### src/rtl/scoreboard_button_conditioner.sv
// Conditions the raw up/down scoreboard buttons into clean one-cycle count pulses.
// Optional auto-repeat while a button is held: define SCOREBOARD_AUTOREPEAT_EN.
module scoreboard_button_conditioner #(
    parameter logic [15:0] DEBOUNCE_CYCLES = 16'd50000,
    parameter logic [23:0] REPEAT_DELAY    = 24'd5000000,
    parameter logic [23:0] REPEAT_PERIOD   = 24'd1000000
) (
    input  logic clk_i,
    input  logic rst_n_i,
    input  logic btn_up_i,
    input  logic btn_down_i,
    output logic up_pulse_o,
    output logic down_pulse_o,
    output logic up_level_o,
    output logic down_level_o
);

    localparam logic [15:0] DB_LAST = DEBOUNCE_CYCLES - 16'd1;

    // Channel index 0 is up, 1 is down.
    logic [1:0] w_btn;
    logic [1:0] w_sync;
    logic [1:0] w_level;
    logic [1:0] w_hit;
    logic [1:0] w_rise;
    logic [1:0] w_press;
    logic [1:0] w_pulse_nxt;
    logic [1:0] r_pulse;

    assign w_btn = {btn_down_i, btn_up_i};

    for (genvar g = 0; g < 2; g++) begin : g_deb
        logic        r_s1;
        logic        r_s2;
        logic        r_level;
        logic [15:0] r_cnt;

        // Two-flop synchronizer followed by a stability counter.
        always_ff @(posedge clk_i or negedge rst_n_i) begin
            if (!rst_n_i) begin
                r_s1    <= 1'b0;
                r_s2    <= 1'b0;
                r_level <= 1'b0;
                r_cnt   <= '0;
            end else begin
                r_s1 <= w_btn[g];
                r_s2 <= r_s1;
                if (r_s2 == r_level) begin
                    r_cnt <= '0;
                end else if (r_cnt == DB_LAST) begin
                    r_level <= r_s2;
                    r_cnt   <= '0;
                end else begin
                    r_cnt <= r_cnt + 16'd1;
                end
            end
        end

        assign w_sync[g]  = r_s2;
        assign w_level[g] = r_level;
        assign w_hit[g]   = (r_s2 != r_level) && (r_cnt == DB_LAST);
    end

    // A level flip this edge toward 1 is a press event.
    assign w_rise = w_hit & w_sync;

    always_comb begin
        w_press    = 2'b00;
        w_press[0] = w_rise[0] & ~w_rise[1] & ~w_level[1];
        w_press[1] = w_rise[1] & ~w_rise[0] & ~w_level[0];
    end

`ifdef SCOREBOARD_AUTOREPEAT_EN
    localparam logic [23:0] RD_LAST = REPEAT_DELAY - 24'd1;
    localparam logic [23:0] RP_LAST = REPEAT_PERIOD - 24'd1;

    typedef enum logic [1:0] {ST_IDLE, ST_DELAY, ST_REPEAT} rpt_state_t;

    logic [1:0] w_level_nxt;
    logic [1:0] w_rpt;

    assign w_level_nxt = w_level ^ w_hit;

    for (genvar g = 0; g < 2; g++) begin : g_rpt
        localparam int unsigned OTH = (g == 0) ? 1 : 0;

        rpt_state_t  r_state;
        logic [23:0] r_timer;
        logic        w_abort;
        logic        w_due;

        // Holding the other button, or releasing this one, cancels repeats at once.
        assign w_abort  = !w_level_nxt[g] || w_level_nxt[OTH];
        assign w_due    = ((r_state == ST_DELAY)  && (r_timer == RD_LAST)) ||
                          ((r_state == ST_REPEAT) && (r_timer == RP_LAST));
        assign w_rpt[g] = w_due && !w_abort;

        always_ff @(posedge clk_i or negedge rst_n_i) begin
            if (!rst_n_i) begin
                r_state <= ST_IDLE;
                r_timer <= '0;
            end else if (w_abort) begin
                r_state <= ST_IDLE;
                r_timer <= '0;
            end else begin
                case (r_state)
                    ST_IDLE: begin
                        r_timer <= '0;
                        if (w_press[g]) r_state <= ST_DELAY;
                    end
                    ST_DELAY: begin
                        if (r_timer == RD_LAST) begin
                            r_state <= ST_REPEAT;
                            r_timer <= '0;
                        end else begin
                            r_timer <= r_timer + 24'd1;
                        end
                    end
                    ST_REPEAT: begin
                        if (r_timer == RP_LAST) r_timer <= '0;
                        else                    r_timer <= r_timer + 24'd1;
                    end
                    default: begin
                        r_state <= ST_IDLE;
                        r_timer <= '0;
                    end
                endcase
            end
        end
    end

    assign w_pulse_nxt = w_press | w_rpt;
`else
    logic w_unused_params;
    assign w_unused_params = ^{REPEAT_DELAY, REPEAT_PERIOD};
    assign w_pulse_nxt     = w_press;
`endif

    always_ff @(posedge clk_i or negedge rst_n_i) begin
        if (!rst_n_i) r_pulse <= 2'b00;
        else          r_pulse <= w_pulse_nxt;
    end

    assign up_pulse_o   = r_pulse[0];
    assign down_pulse_o = r_pulse[1];
    assign up_level_o   = w_level[0];
    assign down_level_o = w_level[1];

endmodule

### config.mk
export PLATFORM = asap7
export DESIGN_NAME = scoreboard_button_conditioner
export DESIGN_NICKNAME = d
export VERILOG_FILES = /design/src/rtl/scoreboard_button_conditioner.sv
export SDC_FILE = /design/constraint.sdc
export NUM_CORES = 1
export LEC_CHECK = 0
export ABC_AREA = 1
export ABC_CLOCK_PERIOD_IN_PS = 300
export BUFFER_PORTS_ARGS = -buffer_cell BUFx2_ASAP7_75t_R
export CORE_UTILIZATION = 40
export CORNER = TC
export CTS_BUF_LIST = BUFx4_ASAP7_75t_R
export DETAILED_ROUTE_END_ITERATION = 12
export GPL_ROUTABILITY_DRIVEN = 0
export PLACE_DENSITY = 0.7
export SLEW_MARGIN = 15
export SYNTH_ARGS = -nofsm -noshare
export SYNTH_HDL_FRONTEND = slang
export SYNTH_SLANG_ARGS = --single-unit
### constraint.sdc
# times in ps, capacitances in fF
create_clock -name clk_i -period 300 [get_ports clk_i]
set_input_delay 75 -clock clk_i [delete_from_list [all_inputs] [get_ports clk_i]]
set_output_delay 75 -clock clk_i [all_outputs]
set_load 0.5 [all_outputs]
### Word-level counts from Yosys, hierarchy flattened

Index checks and enable logic that the tools add are counted.

* output and inout bits: 4
* input bits: 4
* register bits after elaboration: 40

* bitwise operators: 11
* equal/unequal tests: 6
* reductions and logical operators: 4
* add/sub/neg operators: 2
* mux-type cells: 4

Operator list (count)
* 2-to-1 mux 16 bit: 4
* adder 16 x 1 -> 16 bit, second input constant: 2
* == test 16 bit, second input constant: 2
* NOT 1 bit: 6
* AND 1 bit: 4
* AND reduction 2 bit: 2
* AND 2 bit: 1
* == test 1 bit: 2
* logical AND 1 bit: 2
* inequality test 1 bit: 2

### Logic depth before layout (Yosys ltp)

Gate-level depths: netlist (run 1).

* depth after elaboration: 6
* mapped depth: 7
* gate-level depth less buffers: 7

### Worst setup path after synthesis (run 1)

No wires, ideal clock.

* path kind: register -> register
* from: register g_deb[1].r_cnt[0]
* to: register g_deb[1].r_cnt[13]
* setup slack: 64.0 ps
* required time: 281.5 ps
* period minus slack after synthesis: 236.0 ps
* stages on the path, launching flop included: 7
* arrival: 217.6 ps
* buffers on the path: 0
* cells stage by stage: DFFASRHQNx1 NOR2x2 NAND2x2 NOR2x2 NAND2x2 AND2x4 AND2x4

* longest elaborated chain between the ends: 3

RTL lines
* from (decl): line 36 `logic [15:0] r_cnt;`
* from (signal assigned): line 54 `r_cnt <= r_cnt + 16'd1;`
* adder 16 x 1 -> 16 bit / == test 16 bit (equally long branches): line 54, 50
* 2-to-1 mux 16 bit *: line 50 `end else if (r_cnt == DB_LAST) begin`
* 2-to-1 mux 16 bit *: line 48 `if (r_s2 == r_level) begin`

Every way passes the cells marked *; elsewhere a longest branch is shown, timed or not.
A chain may end at the register's enable or synchronous reset.

### Final worst setup path (run 1)

* from: register g_deb[0].r_level (netlist: up_level_o)
* to: output up_level_o

RTL lines
* from (decl): line 35 `logic r_level;`
* from (signal assigned): line 51 `r_level <= r_s2;`
* to (decl): line 14 `output logic up_level_o,`

No word-level cell between the ends.

==> run summary, run 1 <==
Outcome - finished clean
Net Sw Power - 67.0 uW
CP endpoint kind - output pin
CORE AREA - 86.3 um2
Root Driver - BUFx4
Post-synthesis instance area - 35.7 um2
Unique masters post-synth - 27
Post_cts resized - 0
Worst endpoint required time - 225 ps
Per-cell routed wire length - 1.41 um
Worst Hold Class - input port to register
Worst Max-Slew Pin Slew - 172 ps
CP max-delay cell - DFFASRHQNx1
Antenna Nets Post-Route - 0
Sequential share of the synthesized area - 42.5%
Fraction of layout cells with a size suffix above 1 - 17.6%
Share of the synthesized area in the top cell type - 42.5%
Cells after synthesis - 260
# port buffers - 7
TritonCTS clock tree - done
Max Fanout on Critical Path - 4
Leading cell type in the layout, fill and taps excluded - NOR2x1
Crit path cell chain - INVx1 > BUFx2
Post-CTS Repair Setup Buffers - 0
Max Slew Vio Count - 0
Worst VDD drop - 2.21 mV
Slowest stage delay, CP - 80 ps
Die Width - 11.4 um
Starting density of the core - 41.4%
Period minus WS final - 259 ps
Area leader, netlist - DFFASRHQNx1
Total clock sinks - 40
Area delta synth->final - 13.4%
CTS Buf Count - 5
Vias per Instance - 5.65
Placed cell area - 39.7 um2
Chip height - 11.4 um
Setup CP Type - register to output pin
Max Cap Violations - 0
Num rows - 34
HPWL Detailed - 420 um
Hold Vio Cnt, Final - 0
Comb power frac - 8.4%
Area contributors post-synth - DFFASRHQNx1 (42%), NOR2x1 (11%), NAND2x1 (11%), INVx1 (4.2%), NAND3x1 (4.0%)
YS warnings - 1
GRT overflow - 0
Syn Area/Cell - 0.137 um2
Design area - 40.5 um2
# H-tree levels - 2
First-pass GRT wire length - 936 um
Gr usage total - 5.38%
Vias - 2152
Sw frac - 32.1%
Commonest cells after routing, fill and taps aside - NOR2x1 (46), NAND2x1 (44), DFFASRHQNx1 (40), TIEHIx1 (40), INVx1 (34)
I/O pins - 8
First-pass DRT Iterations - 3
Worst-Skew Late Latency - 56 ps
Clock Tree Buf Depth - 2
Layout Nets - 316
Worst-path clk slew - 24 ps
DR iter-0 viols - 42
Critical Path AT - 184 ps
Worst setup SP type - register
Die area - 131 um2
Worst Clk Skew - 3.73 ps
Vias in the first global route - 2055
# diodes - 0
Setup violators final - 0
Part of the power in registers - 46.7%
Clk pwr share - 44.9%
Yosys reg bits - 40
WL final - 537 um
Post-route DRC - 0
Async set or reset register ratio after synthesis - 100%
Top_reg_cell synth - DFFASRHQNx1
Post-CTS Hold Buffers - 0
Lkg Pwr - 25.5 nW
Internal power - 141 uW
Slew HR - 46.2%
Period utilisation layout - 86.3%
Max Clock Freq - 3860 MHz
Cell Pwr Density - 5150 nW/um2
RSZ-0062 raised after global routing - no
Post-route setup TNS - 0 ps
Largest net degree at the start of global routing - 41
## routing by layer
metal | global-route usage (%) | vias to the layer above | routed length, um
M1 | - | 862 | -
M2 | 12.9 | 1212 | 239
M3 | 10.6 | 71 | 260
M4 | 1.41 | 7 | 29
M5 | 1.37 | 0 | 9
M6 | 0 | 0 | 0
M7 | 0 | - | 0
## sequential cells by signal (all words and copies together), names as in the netlist
signal / count
g_deb.r_s1: 2
r_pulse: 2
up_level_o: 1
down_level_o: 1
g_deb.r_cnt: 32
g_deb.r_s2: 2
## critical path: cells and delay by family (launching register included)
| kind | cells | cell delay [ps] |
|---|---|---|
| flip-flops | 1 | 80 |
| buffers and inverters | 2 | 48 |
## power groups by stage
stage          Clock [mW]  Sequential [mW]  Combinational, mW
3_3_place_gp            0            0.100             0.0174
3_5_place_dp            0            0.100             0.0175
6_report           0.0935           0.0973             0.0176
5_1_grt            0.0991           0.0974             0.0190
2_1_floorplan           0            0.100             0.0128
4_1_cts            0.0951           0.0973             0.0175
## cell usage after synthesis, types with 3 or more instances
master       number
XNOR2x2           3
AND2x2           13
AO21x1            4
OA21x2            3
NOR2x2            6
NAND3x1           9
NAND2x1          44
DFFASRHQNx1      40
NAND2x2           4
INVx1            34
AND3x1           14
OAI21x1           9
AOI21x1          11
OR3x1             3
NOR2x1           46
## final timing paths
path / from / endpoint / slack (ps) / depth (start not counted)
max reg2reg: g_deb[1].r_cnt[0] / g_deb[1].r_cnt[13] / 46 / 6
max: up_level_o / up_level_o / 41 / 2
min in group asynchronous: rst_n_i / g_deb[1].r_cnt[1] / 48 / 1
max in group asynchronous: rst_n_i / g_deb[0].r_cnt[6] / 216 / 1
min: btn_up_i / g_deb[0].r_s1 / 17 / 1
min reg2reg: g_deb[0].r_s1 / g_deb[0].r_s2 / 47 / 1
## layout make-up
cell class | count | area (um2)
well taps | 68 | 1.98
repair buffers | 8 | 0.598
fillers | 463 | 45.8
clock buffers | 7 | 0.714
flip-flops and latches | 40 | 15.2
clock inverters | 1 | 0.0583
tie cells | 40 | 1.75
inverters | 38 | 1.75
multi-input cells | 179 | 18.5
## metrics by stage
step                setup slack, ps  std cells  hold slack (ps)  total power, mW  util (%)
global placement               54.9        373             47.3            0.118      46.0
finish                         41.0        381             16.8            0.208      46.9
CTS                            39.4        381             16.3            0.210      46.9
global route                   33.9        381             14.9            0.215      46.9
detailed placement             51.3        373             47.8            0.118      46.0
floorplan                      64.0        299             46.6            0.113         -
## cell families (layout without fill, tap and decap cells)
group / after synthesis / in the layout / synth area share [%]
buffers and inverters: 40 / 54 / 5.64
xor gates and xnor gates: 5 / 5 / 2.25
AOI/OAI and AO/OA: 28 / 28 / 8.86
other: 1 / 40 / 0.123
DFF: 40 / 40 / 42.5
and+or+nand+nor: 146 / 146 / 40.6
No activity file was read; power rests on OpenSTA's default activity.
==> inputs of run 2 (changes only) <==
- CORE_ASPECT_RATIO: unset -> 1.25
- CORE_UTILIZATION: 40 -> 64
- PLACE_DENSITY: 0.7 -> 0.95
==> run 2 against run 1 <==
Net effect:
- utilization up 28 points
- non-clock buffer count unchanged
- setup slack worse by 4.0 ps
==> run summary, run 2 (same netlist as run 1, synthesis figures left out) <==
Path depth of the worst reg2reg path - 6 (unchanged)
GRT overflow - 0 (unchanged)
Hold Vio Cnt, Final - 0 (unchanged)
Chip height - 10.3 um (-9.6%)
Worst Clk Skew - 3.63 ps (-0.0995 ps)
Hold Path Cell Cnt - 1 (unchanged)
Num rows - 30 (-12%)
Post-route setup TNS - 0 ps (unchanged)
Max Clock Freq - 3800 MHz (-1.5%)
Setup violators final - 0 (unchanged)
DR iter-0 viols - 35 (-17%)
Wl on M2 - 174 um (-27%)
CP endpoint kind - output pin
Internal power - 133 uW (-6.2%)
Fraction of layout cells with a size suffix above 1 - 17.6% (unchanged)
Worst endpoint required time - 225 ps (about the same)
Vias - 2192 (+1.9%)
Clock Tree Buf Depth - 2 (unchanged)
Hold Path End - g_deb[0].r_s1
Total clock sinks - 40 (unchanged)
Antenna Nets Post-Route - 0 (unchanged)
M4 WL - 36 um (+24%)
Sw frac - 34.9% (+2.8 points)
Area taken by multi-input logic gates - 18.5 um2 (unchanged)
Die Width - 8.68 um (-24%)
# H-tree levels - 2 (unchanged)
RSZ-0062 raised after global routing - no
Max Cap Violations - 0 (unchanged)
# port buffers - 7 (unchanged)
Worst-path clk slew - 25 ps (about the same)
R2r startpoint - g_deb[1].r_cnt[0]
HPWL Detailed - 436 um (+3.8%)
Setup WS pre-CTS - 49.7 ps (-1.64 ps)
Max Slew Vio Count - 0 (unchanged)
Largest net degree at the start of global routing - 41 (unchanged)
Leading cell type in the layout, fill and taps excluded - NOR2x1
Part of the power in registers - 47.7% (+1.0 points)
Post-route DRC - 0 (unchanged)
I/O pins - 8 (unchanged)
Dpl cells - 365 (-2.1%)
Slew HR - 45.7% (-0.54 points)
Max Fanout on Critical Path - 3 (-1)
Critical Path AT - 188 ps (+4 ps)
Finished Layout Cells - 373 (-2.1%)
Clk pwr share - 43.5% (-1.4 points)
Vias per Instance - 5.88 (+4.0%)
First-pass GRT wire length - 941 um (+0.53%)
DR top layer - M5
Area delta synth->final - 12.7%
WL final - 555 um (+3.4%)
Layout Nets - 316 (unchanged)
Worst Max-Slew Pin Slew - 174 ps (+1.72 ps)
Post_cts resized - 0 (unchanged)
Period utilisation layout - 87.7% (+1.3 points)
Hold_sp - btn_up_i
Post-CTS Hold Buffers - 0 (unchanged)
First-pass DRT Iterations - 2 (-1)
Placed cell area - 39.5 um2 (-0.59%)
Filler Cell Count - 279 (-40%)
WHS - 16.4 ps (-0.432 ps)
Outcome - finished clean
Largest reg by FF count - g_deb.r_cnt
Net Sw Power - 71.1 uW (+6.2%)
Per-cell routed wire length - 1.49 um (+5.6%)
Worst-Skew Late Latency - 56 ps (about the same)
CTS Buf Count - 5 (unchanged)
Post-CTS Repair Setup Buffers - 0 (unchanged)
Setup CP Type - register to output pin
Final worst slack - 37.0 ps (-4.03 ps)
Max FFs per register - 32 (unchanged)
Worst setup SP type - register
Die area - 89.8 um2 (-31%)
Lkg Pwr - 25.4 nW (-0.23%)
# diodes - 0 (unchanged)
Gr usage total - 8.07% (+2.7 points)
CORE AREA - 53.8 um2 (-38%)
TritonCTS clock tree - done
Internal reg-to-reg setup slack - 44 ps (-2 ps)
Worst VDD drop - 1.66 mV (-25%)
Reg-to-Reg End - g_deb[1].r_cnt[13]
Final core occ - 74.7% (+28 points)
Vias in the first global route - 2175 (+5.8%)
Starting density of the core - 66.3% (+25 points)
Commonest cells after routing, fill and taps aside - NOR2x1 (46), NAND2x1 (44), DFFASRHQNx1 (40), TIEHIx1 (40), INVx1 (34)
Design area - 40.2 um2 (-0.68%)
Cell Pwr Density - 5070 nW/um2 (-1.5%)
Root Driver - BUFx4
Period minus WS final - 263 ps (+4.03 ps)
Tot Pwr - 204 uW (-2.2%)
Worst Hold Class - input port to register
M3 WL post-DR - 335 um (+29%)
Reg area - 15.2 um2 (unchanged)
Comb power frac - 8.7% (+0.3 points)
[run 2: worst max-delay path by stage]
stage                               to              start
detailed placement  g_deb[1].r_cnt[13]  g_deb[1].r_cnt[0]
CTS                       down_level_o       down_level_o
global route              down_level_o       down_level_o
global placement    g_deb[1].r_cnt[13]  g_deb[1].r_cnt[0]
floorplan           g_deb[1].r_cnt[13]  g_deb[1].r_cnt[0]
finish                    down_level_o       down_level_o
[run 2: critical path, stage by stage (launching register included)]
cell         delay, ps
DFFASRHQNx1         76
INVx1               30
BUFx2               25
[run 2: layout make-up]
type	count	area share (%)
multi-input cells	179	45.9
inverters	38	4.35
flip-flops and latches	40	37.7
repair buffers	8	1.49
clock buffers	5	1.27
clock inverters	3	0.544
tie cells	40	4.35
well taps	60	4.35
[run 2: metal layers]
metal,vias to the layer above,track usage [%]
M3,95,19.7
M2,1224,15.3
M1,862,-
M7,-,0
M6,0,0
M4,11,1.95
M5,0,1.73
[run 2: power by group through the flow]
stage | logic, mW | clock network [mW] | registers, mW
final | 0.0178 | 0.0887 | 0.0973
after global routing | 0.0189 | 0.0938 | 0.0975
after CTS | 0.0176 | 0.0887 | 0.0973
after detailed placement | 0.0174 | 0 | 0.100
after global placement | 0.0173 | 0 | 0.100
after floorplan | 0.0128 | 0 | 0.100
==> inputs of run 3 (changes only) <==
- CORE_UTILIZATION: 64 -> 35
- PLACE_DENSITY: 0.95 -> 0.64
==> run 3 against run 2 <==
Net effect:
- sequential share of layout area shrank 0.67 points
- clock power is essentially flat
- maximum frequency fell by 0.21%
- die area increased by 63%
==> run summary, run 3 (same netlist as run 1, synthesis figures left out) <==
Worst-Skew Late Latency - 57 ps (about the same)
Die Width - 11.0 um (+27%)
Reg-to-Reg End - g_deb[1].r_cnt[13]
Max Slew Vio Count - 0 (unchanged)
Total clock sinks - 40 (unchanged)
Lkg Pwr - 25.6 nW (+0.82%)
Comb power frac - 8.7% (about the same)
Die area - 147 um2 (+63%)
Max Cap Violations - 0 (unchanged)
Outcome - finished clean
Vias per Instance - 5.38 (-8.5%)
I/O pins - 8 (unchanged)
Fraction of layout cells with a size suffix above 1 - 17.8% (+0.26 points)
Worst Hold Class - input port to register
Part of the power in registers - 47.8% (about the same)
Worst Clk Skew - 3.97 ps (+0.338 ps)
Period utilisation layout - 87.9% (+0.18 points)
M3 WL post-DR - 312 um (-6.9%)
First-pass DRT Iterations - 3 (+1)
Num rows - 41 (+37%)
R2r startpoint - g_deb[1].r_cnt[0]
First-pass GRT wire length - 951 um (+1.1%)
Post-route DRC - 0 (unchanged)
Internal power - 133 uW (about the same)
Per-cell routed wire length - 1.41 um (-5.5%)
Root Driver - BUFx4
Internal reg-to-reg setup slack - 42 ps (-2 ps)
Critical Path AT - 189 ps (about the same)
Area delta synth->final - 14.7%
Path depth of the worst reg2reg path - 6 (unchanged)
Dpl cells - 388 (+6.3%)
Vias in the first global route - 2091 (-3.9%)
Gr usage total - 4.96% (-3.1 points)
Net Sw Power - 70.7 uW (-0.64%)
Worst VDD drop - 2.40 mV (+44%)
GRT overflow - 0 (unchanged)
Setup CP Type - register to output pin
# H-tree levels - 2 (unchanged)
Commonest cells after routing, fill and taps aside - NOR2x1 (46), NAND2x1 (44), DFFASRHQNx1 (40), TIEHIx1 (40), INVx1 (34)
Tot Pwr - 203 uW (-0.23%)
Layout Nets - 317 (+0.32%)
Hold Path Cell Cnt - 1 (unchanged)
Starting density of the core - 36.0% (-30 points)
Post-CTS Hold Buffers - 0 (unchanged)
Post_cts resized - 0 (unchanged)
Max Fanout on Critical Path - 3 (unchanged)
Antenna Nets Post-Route - 0 (unchanged)
WL final - 557 um (+0.36%)
RSZ-0062 raised after global routing - no
HPWL Detailed - 438 um (+0.39%)
Hold_sp - btn_up_i
Worst Max-Slew Pin Slew - 183 ps (+8.75 ps)
Chip height - 13.3 um (+28%)
Wl on M2 - 211 um (+21%)
Worst endpoint required time - 225 ps (about the same)
Post-route setup TNS - 0 ps (unchanged)
Leading cell type in the layout, fill and taps excluded - NOR2x1
TritonCTS clock tree - done
Filler Cell Count - 521 (+87%)
Period minus WS final - 264 ps (+0.546 ps)
Slew HR - 42.9% (-2.7 points)
Sw frac - 34.7% (-0.15 points)
Hold Vio Cnt, Final - 0 (unchanged)
Max Clock Freq - 3790 MHz (-0.21%)
Worst-path clk slew - 25 ps (about the same)
DR iter-0 viols - 51 (+46%)
Finished Layout Cells - 396 (+6.2%)
Clock Tree Buf Depth - 2 (unchanged)
CTS Buf Count - 5 (unchanged)
# port buffers - 7 (unchanged)
Largest net degree at the start of global routing - 41 (unchanged)
Clk pwr share - 43.5% (about the same)
Largest reg by FF count - g_deb.r_cnt
CP endpoint kind - output pin
CORE AREA - 99.2 um2 (+84%)
Hold Path End - g_deb[0].r_s1
M4 WL - 24 um (-33%)
Max FFs per register - 32 (unchanged)
Cell Pwr Density - 4970 nW/um2 (-2.0%)
# diodes - 0 (unchanged)
Vias - 2130 (-2.8%)
Worst setup SP type - register
Post-CTS Repair Setup Buffers - 0 (unchanged)
Setup violators final - 0 (unchanged)
run 3: cell count changes in the layout (fill, tap and decap cells not counted):
| cell | change |
|---|---|
| BUFx3 | +1 |
run 3: per-stage QoR:
step | hold slack, ps | cell area, um2 | util (%) | setup slack [ps]
after floorplan | 46.6 | 37.4 | - | 64.0
after global placement | 46.7 | 40.2 | 40.5 | 53.3
after detailed placement | 47.5 | 40.2 | 40.5 | 48.4
after CTS | 15.2 | 40.9 | 41.3 | 34.0
after global routing | 13.2 | 40.9 | 41.3 | 27.2
final | 16.9 | 40.9 | 41.3 | 36.4
run 3: routing by layer:
| metal | part of all wire, % | vias up | GRT usage, % |
|---|---|---|---|
| M1 | - | 864 | - |
| M5 | 1.6 | 0 | 1.09 |
| M7 | 0 | - | 0 |
| M6 | 0 | 0 | 0 |
| M4 | 4.3 | 11 | 1.17 |
| M2 | 38 | 1191 | 10.5 |
| M3 | 56 | 64 | 11.2 |
run 3: layout make-up:
| cell class | instances | area [um2] | share of cell area [%] |
|---|---|---|---|
| inverters | 38 | 1.75 | 4.27 |
| flip-flops and latches | 40 | 15.2 | 37.0 |
| multi-input cells | 179 | 18.5 | 45.1 |
| tie cells | 40 | 1.75 | 4.27 |
| clock buffers | 5 | 0.510 | 1.25 |
| clock inverters | 3 | 0.219 | 0.534 |
| well taps | 82 | 2.39 | 5.84 |
| repair buffers | 9 | 0.685 | 1.67 |
run 3: worst max-delay path by stage:
stage,depth (start not counted),slack [ps],endpoint,startpoint
finish,2,36,down_level_o,down_level_o
global route,2,27,down_level_o,down_level_o
CTS,2,34,down_level_o,down_level_o
detailed placement,6,48,g_deb[1].r_cnt[13],g_deb[1].r_cnt[0]
global placement,6,53,g_deb[1].r_cnt[13],g_deb[1].r_cnt[0]
floorplan,6,64,g_deb[1].r_cnt[13],g_deb[1].r_cnt[0]
run 3: power groups by stage:
| stage | Sequential [mW] | Combinational, mW | Clock (mW) |
|---|---|---|---|
| finish | 0.0972 | 0.0177 | 0.0884 |
| global route | 0.0973 | 0.0190 | 0.0962 |
| CTS | 0.0972 | 0.0177 | 0.0920 |
| detailed placement | 0.100 | 0.0176 | 0 |
| global placement | 0.100 | 0.0176 | 0 |
| floorplan | 0.100 | 0.0128 | 0 |
run 3: worst max-delay path, cell delays in order, from the launching register on:
cell	delay [ps]
DFFASRHQNx1	76
INVx1	30
BUFx2	25
